[src/rtl/fifo_read_packer.sv]
// Read-side packer for a CDC FIFO: gathers RATIO narrow words into one wide word,
// closing early on input_last or flush and flagging the filled lanes in output_keep.
module fifo_read_packer #(
    parameter int INPUT_WIDTH    = 8,
    parameter int RATIO          = 4,
    parameter int FIRST_LANE_LSB = 1
) (
    input  logic                         clock,
    input  logic                         clear,
    input  logic                         input_valid,
    output logic                         input_ready,
    input  logic [INPUT_WIDTH-1:0]       input_data,
    input  logic                         input_last,
    input  logic                         flush,
    output logic                         output_valid,
    input  logic                         output_ready,
    output logic [INPUT_WIDTH*RATIO-1:0] output_data,
    output logic [RATIO-1:0]             output_keep,
    output logic                         output_last
);

    localparam int CW = $clog2(RATIO);
    localparam int OW = INPUT_WIDTH * RATIO;

    logic [CW-1:0]          lane_count;
    logic [INPUT_WIDTH-1:0] acc [RATIO];
    logic                   flush_pending;

    logic                   accept;
    logic                   flush_req;
    logic                   complete;
    logic                   partial_load;
    logic                   hold_flush;
    logic                   lane_used;
    logic [INPUT_WIDTH-1:0] lane_word;
    int unsigned            phys;
    logic [OW-1:0]          next_data;
    logic [RATIO-1:0]       next_keep;

    always_comb begin
        input_ready  = !output_valid || output_ready;
        accept       = input_valid && input_ready;
        // A pending flush is honoured by the next accepted word as well as by an idle load.
        flush_req    = flush || flush_pending;
        complete     = accept && ((lane_count == CW'(RATIO - 1)) || input_last || flush_req);
        partial_load = !accept && flush_req && (lane_count != '0) && input_ready;
        hold_flush   = !accept && flush_req && (lane_count != '0) && !input_ready;
    end

    always_comb begin
        next_data = '0;
        next_keep = '0;
        lane_used = 1'b0;
        lane_word = '0;
        phys      = 0;
        for (int unsigned i = 0; i < RATIO; i++) begin
            lane_word = acc[i];
            if (accept && (CW'(i) == lane_count)) begin
                lane_word = input_data;
            end
            lane_used = complete ? (CW'(i) <= lane_count) : (CW'(i) < lane_count);
            phys      = (FIRST_LANE_LSB != 0) ? i : (RATIO - 1 - i);
            if (lane_used) begin
                next_data[phys*INPUT_WIDTH +: INPUT_WIDTH] = lane_word;
                next_keep[phys]                            = 1'b1;
            end
        end
    end

    always_ff @(posedge clock or negedge clear) begin
        if (!clear) begin
            lane_count    <= '0;
            flush_pending <= 1'b0;
            for (int unsigned i = 0; i < RATIO; i++) begin
                acc[i] <= '0;
            end
        end else if (complete || partial_load) begin
            lane_count    <= '0;
            flush_pending <= 1'b0;
            for (int unsigned i = 0; i < RATIO; i++) begin
                acc[i] <= '0;
            end
        end else begin
            if (accept) begin
                acc[lane_count] <= input_data;
                lane_count      <= lane_count + CW'(1);
            end
            if (hold_flush) begin
                flush_pending <= 1'b1;
            end
        end
    end

    always_ff @(posedge clock or negedge clear) begin
        if (!clear) begin
            output_valid <= 1'b0;
            output_data  <= '0;
            output_keep  <= '0;
            output_last  <= 1'b0;
        end else if (complete || partial_load) begin
            output_valid <= 1'b1;
            output_data  <= next_data;
            output_keep  <= next_keep;
            output_last  <= complete && input_last;
        end else if (output_ready) begin
            output_valid <= 1'b0;
        end
    end

endmodule

[config.mk]
export PLATFORM = ihp-sg13g2
export DESIGN_NAME = fifo_read_packer
export DESIGN_NICKNAME = d
export VERILOG_FILES = /design/src/rtl/fifo_read_packer.sv
export SDC_FILE = /design/constraint.sdc
export NUM_CORES = 1
export LEC_CHECK = 0
export ABC_AREA = 1
export BUFFER_PORTS_ARGS = -buffer_cell sg13g2_buf_4
export CAP_MARGIN = 30
export CORE_MARGIN = 24
export CORE_UTILIZATION = 50
export DETAILED_ROUTE_END_ITERATION = 6
export PLACE_DENSITY = 0.78
export SYNTH_ARGS = -nofsm -noshare
export SYNTH_HDL_FRONTEND = slang
export SYNTH_SLANG_ARGS = --single-unit
export TNS_END_PERCENT = 10
[constraint.sdc]
create_clock -name clock -period 1.38 [get_ports clock]
set_clock_uncertainty 0.2 [all_clocks]
set_input_delay 0.069 -clock clock [delete_from_list [all_inputs] [get_ports clock]]
set_output_delay 0.069 -clock clock [all_outputs]
set_load 0.01 [all_outputs]
==> metrics.txt, run 1 <==
switching power 1.66 mW; commonest cells after routing, fill and taps aside nand2_1, dfrbpq_1, buf_4; Synth area leaders dfrbpq_1, nand2_1, nand3_1, o21ai_1, inv_1; Yosys Warn Count 1; Die Y 153 um; register bit count reported by yosys 65; later-pin clock latency in the skew report 330 ps; slew margin rel. 0.913; Final HPWL DP 8500 um; TritonCTS clock tree built; Compound-Gate Fraction of Synth Area 0.0771; GR Util All Layers 0.0696; ANT nets after route 0; register share of total power 0.510; most common cell after layout, fill and taps aside nand2_1; core area 0.0107 mm^2; GR Overflow Total 0; slew at the pin closest to its max-slew limit 218 ps; routability cong. 0.520; Crit Path Category in2reg; Slowest cell on crit path dlygate4sd3_1; Initial Util 0.513; mux share of post-synthesis cell area 0; Final Hold Viols 0; Final Cell Area 0.00721 mm^2; Sink Count 65; Chip Width 153 um; CP peak stage delay 360 ps; n_diodes 0; internal power 4.92 mW; wire per inst 24.2 um; Worst R2R End acc[31]; initial antenna violation count 0; status complete, but fails checks; layout net count 474; initial DRC count 300; hold endpoint flush_pending; largest net degree at the start of global routing 17; Sw Share 0.252; final setup fails 0; Metal2 wire length 6010 um; post-synth top area cell dfrbpq_1; crit end category flop; library cells used by synthesis 20; DRC viols 0; Slew Limit Fails 0; hold_sp flush; R2R cell count 8; WL Metal3 4790 um; mapped cell area 0.00548 mm^2; Reg2Reg Setup Slack 30 ps; tap cells 0; Post-Syn Instances 339; CTS buffer count 17; startpoint type of the worst setup path primary input; CP Cell Sequence dlygate4sd3_1 -> buf_4 -> inv_1 -> a21oi_2 -> inv_1 -> nand2_1 -> nand2_1 -> nand2_2 -> buf_1 -> nand3_1 -> nand2_1; Leakage Power 274 nW; first-pass GRT wire length 18,100 um; worst min-delay path category in2reg; post-synth top area share 0.581; clock group share of total power 0.224; R2R Path Start output_valid; Crit Path Max Fanout 8; Bufs on Longest Clock Path 2; XOR/XNOR Fraction of Synth Area 0.00265; sequential share of the synthesized area 0.581; TNS Setup 0 ps; peak supply drop 8.40 mV; fmax 0.732 GHz; WL Metal4 649 um; Root Driver buf_4; IO buf count 52; Mean Syn Cell Area 16.2 um^2; required time worst endpoint 1390 ps; Most Frequent Cell on Critical Path nand2_1; Vias 2,740; Rows 27; number of vias per cell 5.79; fillers 501; vias in the first global route 2,709; Syn-to-layout area delta 31.6%; hold depth 7; Detailed Routing Iterations Pass 1 4; layout cell share with drive strength beyond 1 0.222; Comb pwr share 0.267; power density cells 912 mW/mm^2; simple logic cell fraction of the synthesized area 0.261; die area 0.0233 mm^2; largest family of logic cells by synthesized area simple AND/OR/NAND/NOR gates; Tmin final 1370 ps; Post-Syn Nets 353; Worst EP arrival 1380 ps; MaxCap Viol Count 0; clock-pin slew on the worst setup and hold paths 30 ps; Tcrit/Tclk final 0.990; failing checks fanout limit; drt total wl 11,500 um; H-tree Lvls 4; num ports 53; max-fanout violation count 1; RSZ-0062 raised after global routing true; Cell Area, Placed 0.00652 mm^2
[synth_stat cells (all sizes together)]
cell type  instances
dfrbpq            65
nor3               3
nand4              6
nand2b             2
o21ai             29
and2              13
nor2              23
a21oi              8
buf               18
a22oi              7
nand2             99
xnor2              1
nand3             32
or2                1
inv               32
[flip-flops by register name, summed over array words and instances (netlist names)]
signal	count
acc	24
flush_pending	1
lane_count	2
output_data	32
output_keep	4
output_last	1
output_valid	1
[power by group through the flow]
stage	Combinational [mW]	Clock (mW)	Sequential [mW]
after global routing	1.95	1.57	3.38
final	1.75	1.47	3.35
after floorplan	0.952	0	3.39
after detailed placement	1.70	0	3.38
after global placement	1.66	0	3.37
after CTS	1.75	1.48	3.35
[critical path: cells and delay by family]
kind | cells | cell delay (ps)
buffers and inverters | 5 | 760
AO/OA/AOI/OAI | 1 | 120
AND/OR/NAND/NOR | 5 | 440
[stage by stage]
stage / hold WS (ps) / setup slack (ps) / total power [mW] / util / instances
finish: 34.7 / 13.2 / 6.57 / 0.675 / 473
global route: 61.5 / -32.5 / 6.91 / 0.675 / 473
CTS: 3.40 / 13.1 / 6.58 / 0.673 / 473
detailed placement: 83.3 / 55.9 / 5.08 / 0.610 / 429
global placement: 77.6 / 40.1 / 5.03 / 0.610 / 429
floorplan: -34.0 / 204 / 4.34 / - / 339
[worst max-delay path by stage]
stage,depth (start not counted),slack [ps],to,startpoint
2_1_floorplan,7,200,output_keep[3],output_valid
3_3_place_gp,7,40,output_data[6],output_valid
3_5_place_dp,6,60,output_data[8],lane_count[1]
4_1_cts,12,10,output_data[23],input_valid
5_1_grt,9,-30,acc[10],flush_pending
6_report,11,10,acc[31],input_valid
[cell type report]
| cell class | instances | area, um^2 | area share |
|---|---|---|---|
| inverters | 32 | 174 | 0.0242 |
| flip-flops and latches | 65 | 3180 | 0.442 |
| clock buffers | 17 | 392 | 0.0543 |
| clock inverters | 15 | 81.6 | 0.0113 |
| multi-input cells | 224 | 1880 | 0.261 |
| repair buffers | 120 | 1500 | 0.208 |
[per-layer routing]
metal,share of wire,GRT usage
Metal2,0.52,0.189
Metal3,0.42,0.0992
Metal4,0.057,0.00136
Metal5,0,0
[repair_timing]
action | 4_1_cts | 5_1_grt
hold endpoints to repair | 83 | 0
setup buffers | 0 | 0
gates resized for setup | 0 | 8
hold buffers | 12 | 0
setup endpoints to repair | 0 | 29
[cells by family (layout without fill, tap and decap cells)]
logic type,after synthesis,in the layout
AND/OR/NAND/NOR,179,179
flip-flops,65,65
buffers and inverters,50,184
AO/OA/AOI/OAI,44,44
XOR/XNOR,1,1
(Power assumes the default switching activity.)
==> run 2, diff against run 1 <==
--- a/config.mk
+++ b/config.mk
@@ -10,6 +10,7 @@
 export CAP_MARGIN = 30
 export CORE_MARGIN = 24
 export CORE_UTILIZATION = 50
+export CTS_BUF_LIST = sg13g2_buf_8 sg13g2_buf_16
 export DETAILED_ROUTE_END_ITERATION = 6
 export PLACE_DENSITY = 0.78
 export SYNTH_ARGS = -nofsm -noshare
==> metrics.txt, run 2 (synthesis results as in run 1) <==
status complete, but fails checks; failing checks fanout limit; Comb pwr share 0.236 (-0.031); power density cells 996 mW/mm^2 (+9.3%); worst min-delay path category in2reg; vias in the first global route 2,713 (+0.15%); Detailed Routing Iterations Pass 1 4 (unchanged); hold_ws 4.17 ps (-30.6 ps); Sw Share 0.238 (-0.0139); final design utilization 0.717 (+0.0415); max-fanout violation count 1 (unchanged); die area 0.0233 mm^2 (unchanged); TNS Setup 0 ps (unchanged); Tcrit/Tclk final 0.968 (-0.0225); Slew Limit Fails 0 (unchanged); Root Driver buf_8; Final Cell Area 0.00765 mm^2 (+6.1%); Setup WS post-layout 44.2 ps (+31.0 ps); Reg with most FFs output_data; initial DRC count 239 (-20%); switching power 1.82 mW (+9.6%); multi-input logic area 0.00188 mm^2 (about the same); final setup fails 0 (unchanged); slew margin rel. 0.912 (-0.00132); n_diodes 0 (unchanged); peak supply drop 8.44 mV (+0.40%); number of vias per cell 5.67 (-2.1%); Bufs on Longest Clock Path 2 (unchanged); Largest regs output_data (32), acc (24), output_keep (4); drt total wl 11,800 um (+3.0%); Cell Area, Placed 0.00652 mm^2 (unchanged); slew at the pin closest to its max-slew limit 221 ps (+3.32 ps); layout net count 479 (+1.1%); layout cell share with drive strength beyond 1 0.224 (+0.00186); fmax 0.749 GHz (+2.3%); most common cell after layout, fill and taps aside nand2_1; Crit Path Max Fanout 5 (-3); commonest cells after routing, fill and taps aside nand2_1, dfrbpq_1, buf_4; Final Hold Viols 0 (unchanged); clock-pin slew on the worst setup and hold paths 30 ps (about the same); DRC viols 0 (unchanged); PnR Total Power 7.63 mW (+16%); Vias 2,711 (-1.1%); Syn-to-layout area delta 39.7%; num ports 53 (unchanged); RSZ-0062 raised after global routing false; wire per inst 24.7 um (+1.9%); initial antenna violation count 0 (unchanged); ANT nets after route 0 (unchanged); clock group share of total power 0.323 (+0.099); max FFs per register 32 (unchanged); CTS buffer count 17 (unchanged); IO buf count 52 (unchanged); Setup WS pre-CTS 55.9 ps (unchanged); routability cong. 0.520 (unchanged); Final Non-Filler Cells 478 (+1.1%); Worst EP arrival 1310 ps (-70 ps); tap cells 0 (unchanged); Sink Count 65 (unchanged); fillers 451 (-10%); GR Overflow Total 0 (unchanged); largest net degree at the start of global routing 17 (unchanged); later-pin clock latency in the skew report 300 ps (-30 ps); Final HPWL DP 8500 um (unchanged); MaxCap Viol Count 0 (unchanged); first-pass GRT wire length 18,400 um (+1.4%); Chip Width 153 um (unchanged); Die Y 153 um (unchanged); crit end category flop; TritonCTS clock tree built; Rows 27 (unchanged); Crit Path Category reg2reg; Seq. cell area 0.00318 mm^2 (unchanged); Cells after DPL 429 (unchanged); Initial Util 0.513 (unchanged); core area 0.0107 mm^2 (unchanged); H-tree Lvls 4 (unchanged); register share of total power 0.440 (-0.070); startpoint type of the worst setup path flop; required time worst endpoint 1350 ps (-40 ps); internal power 5.81 mW (+18%); Leakage Power 262 nW (-4.3%); GR Util All Layers 0.0711 (+0.00148); Tmin final 1340 ps (-31.0 ps)
==> run 2: changes by cell type in the layout (fill, tap and decap cells not counted) <==
cell / change
buf_16: +16
buf_8: -15
dlygate4sd3_1: +4
a21oi_1: +1
a21oi_2: -1
buf_1: -1
buf_4: +1
nand2_1: -1
nand2_2: +1
==> run 2: layer usage <==
| metal | wire length (um) | global-route usage |
|---|---|---|
| Metal3 | 4840 | 0.0998 |
| Metal5 | 0 | 0 |
| Metal4 | 352 | 0.000968 |
| Metal2 | 6600 | 0.195 |
==> run 2: path summary, 6_finish.rpt <==
kind | depth (start not counted) | start | endpoint | slack (ps)
setup reg to reg | 5 | output_valid | output_data[31] | 40
min in group asynchronous | 2 | clear | output_data[5] | 150
max in group asynchronous | 4 | clear | output_data[17] | 390
hold / removal | 6 | input_valid | lane_count[0] | 4
setup / recovery | 5 | output_valid | output_data[31] | 40
hold reg to reg | 1 | output_keep[0] | output_keep[0] | 80
==> run 2: cell type report <==
| cell class | count | share of cell area |
|---|---|---|
| multi-input combinational | 224 | 0.245 |
| sequential | 65 | 0.416 |
| clock buffer | 17 | 0.0979 |
| inverter | 32 | 0.0228 |
| clock inverter | 15 | 0.0107 |
| timing repair buffer | 125 | 0.207 |
==> run 2: critical path, cell delays in order, from the launching register on <==
cell and delay [ps]:
dfrbpq_1 200, a21oi_2 140, buf_2 140, nand2b_1 70, dlygate4sd3_1 390, o21ai_1 80
==> run 2: what timing repair did <==
action | in CTS | in global routing
hold endpoints to repair | 53 | 1
setup buffers | 0 | 1
endpoints found under the setup margin | 0 | 38
gates resized for setup | 0 | 12
hold buffers | 15 | 1
==> run 2: power by group through the flow <==
stage / combinational, mW / clock, mW / sequential (mW)
floorplan: 0.952 / 0 / 3.39
global placement: 1.66 / 0 / 3.37
detailed placement: 1.70 / 0 / 3.38
CTS: 1.77 / 2.49 / 3.36
global route: 1.99 / 2.58 / 3.39
finish: 1.80 / 2.47 / 3.36
==> run 3, diff against run 2 <==
--- a/config.mk
+++ b/config.mk
@@ -6,7 +6,7 @@
 export NUM_CORES = 1
 export LEC_CHECK = 0
 export ABC_AREA = 1
-export BUFFER_PORTS_ARGS = -buffer_cell sg13g2_buf_4
+export BUFFER_PORTS_ARGS = -buffer_cell sg13g2_buf_2
 export CAP_MARGIN = 30
 export CORE_MARGIN = 24
 export CORE_UTILIZATION = 50
==> metrics.txt, run 3 (synthesis results as in run 1) <==
status complete, but fails checks; failing checks fanout limit; layout cell share with drive strength beyond 1 0.236 (+0.0123); Tmin final 1350 ps (+11.1 ps); Bufs on Longest Clock Path 2 (unchanged); n_diodes 0 (unchanged); initial DRC count 173 (-28%); Metal2 wire length 6400 um (-3.1%); Slowest cell on crit path dlygate4sd3_1; Initial Util 0.513 (unchanged); Seq. cell area 0.00319 mm^2 (+0.11%); worst min-delay path category reg2reg; peak supply drop 9.97 mV (+18%); Root Driver buf_8; CTS buffer count 17 (unchanged); crit end category flop; required time worst endpoint 1350 ps (about the same); hold_ws 85.3 ps (+81.1 ps); multi-input logic area 0.00189 mm^2 (+0.77%); MaxCap Viol Count 0 (unchanged); Final Hold Viols 0 (unchanged); Vias 2,686 (-0.92%); Syn-to-layout area delta 33.1%; number of vias per cell 5.71 (+0.76%); Crit Path Category in2reg; num ports 53 (unchanged); fillers 489 (+8.4%); initial antenna violation count 0 (unchanged); most common cell after layout, fill and taps aside nand2_1; DRC viols 0 (unchanged); R2R Path Start flush_pending; tap cells 0 (unchanged); WL Metal3 4830 um (-0.21%); core area 0.0107 mm^2 (unchanged); layout net count 471 (-1.7%); hold endpoint output_keep[0]; ANT nets after route 0 (unchanged); vias in the first global route 2,655 (-2.1%); Most Frequent Cell on Critical Path nand2_2; clock-pin slew on the worst setup and hold paths 30 ps (about the same); Largest regs output_data (32), acc (24), output_keep (4); Worst EP arrival 1320 ps (about the same); startpoint type of the worst setup path primary input; power density cells 1030 mW/mm^2 (+3.1%); Cells after DPL 422 (-1.6%); WP depth 11 (+6); Die Y 153 um (unchanged); Setup WS post-layout 33.1 ps (-11.1 ps); Final HPWL DP 8390 um (-1.3%); TritonCTS clock tree built; max-fanout violation count 1 (unchanged); hold depth 1 (-5); wire per inst 25.0 um (+1.2%); later-pin clock latency in the skew report 290 ps (about the same); H-tree Lvls 4 (unchanged); Slew Limit Fails 0 (unchanged); Chip Width 153 um (unchanged); Reg with most FFs output_data; die area 0.0233 mm^2 (unchanged); Setup WS pre-CTS 35.9 ps (-19.9 ps); RSZ-0062 raised after global routing true; Reg2Reg Setup Slack 40 ps (about the same); drt total wl 11,700 um (-0.48%); CP peak stage delay 350 ps (-40 ps); CP Cell Sequence dlygate4sd3_1 -> buf_2 -> inv_1 -> a21oi_2 -> nand2_2 -> nand2_2 -> nand2_2 -> buf_8 -> buf_2 -> nand2_1 -> nand2_1; Leakage Power 272 nW (+3.8%); GR Overflow Total 0 (unchanged); Tcrit/Tclk final 0.976 (+0.00806); Worst R2R End acc[9]; final setup fails 0 (unchanged); slew at the pin closest to its max-slew limit 236 ps (+14.6 ps); routability cong. 0.521 (+0.21%); Final Non-Filler Cells 470 (-1.7%); Detailed Routing Iterations Pass 1 4 (unchanged); Sink Count 65 (unchanged); Crit Path Max Fanout 8 (+3); hold_sp output_keep[0]; commonest cells after routing, fill and taps aside nand2_1, buf_2, dfrbpq_1; slew margin rel. 0.906 (-0.00581); WL Metal4 511 um (+45%); first-pass GRT wire length 17,700 um (-3.5%); max FFs per register 32 (unchanged); IO buf count 52 (unchanged); fmax 0.742 GHz (-0.83%); largest net degree at the start of global routing 17 (unchanged); PnR Total Power 7.49 mW (-1.7%); worst path bufs/invs 5 (+3); Rows 27 (unchanged); R2R cell count 9 (+4); GR Util All Layers 0.0687 (-0.00245); delay-heaviest family, CP buffers and inverters
==> run 3: cell types whose count changed in the layout (fill, tap and decap cells not counted), moves of 2 or more <==
cell	previous run	this run
inv_1	47	45
dlygate4sd3_1	16	12
nand2_1	93	90
dfrbpq_1	65	63
inv_2	0	2
buf_4	58	4
nand2_2	6	9
dfrbpq_2	0	2
buf_2	18	67
==> run 3: cell type report <==
type	instances	area share
Sequential cell	65	0.437
Multi-Input combinational cell	224	0.259
Timing Repair Buffer	117	0.165
Clock buffer	17	0.103
Inverter	32	0.0244
Clock inverter	15	0.0112
==> run 3: worst max path at each step <==
stage / startpoint / endpoint / slack [ps]
2_1_floorplan: output_valid / output_keep[3] / 200
3_3_place_gp: lane_count[0] / output_data[10] / 120
3_5_place_dp: flush_pending / acc[31] / 40
4_1_cts: flush_pending / acc[27] / 10
5_1_grt: input_valid / acc[9] / -30
6_report: input_valid / output_data[23] / 30
==> run 3: timing repair <==
action,CTS,global route
endpoints found under the hold margin,57,0
setup buffers,0,4
hold buffers,12,0
setup endpoints to repair,0,46
resized for setup,0,18
==> run 3: metrics by stage <==
stage,cell area (um^2),utilization,TNS (ps)
after floorplan,5480,-,0
after global placement,6190,0.579,0
after detailed placement,6190,0.579,0
after CTS,7210,0.675,0
after global routing,7300,0.683,-521
final,7300,0.683,0
==> run 3: layer usage <==
layer | GRT usage | share of wire | vias up
Metal2 | 0.185 | 0.54 | 1220
Metal1 | - | - | 1396
Metal5 | 0 | 0 | -
Metal3 | 0.0995 | 0.41 | 70
Metal4 | 0 | 0.044 | 0
==> run 3: report_power, final <==
part           switching (mW)  internal, mW
logic                   0.957         0.704
registers               0.151          3.21
clock network           0.705          1.76
total                    1.81          5.68
==> run 3: worst reg2reg max path: cells and delay by family, from the launching register on <==
kind          cells  stage delay (ps)
buf+inv           2              190
flops             1              190
simple gates      7              660
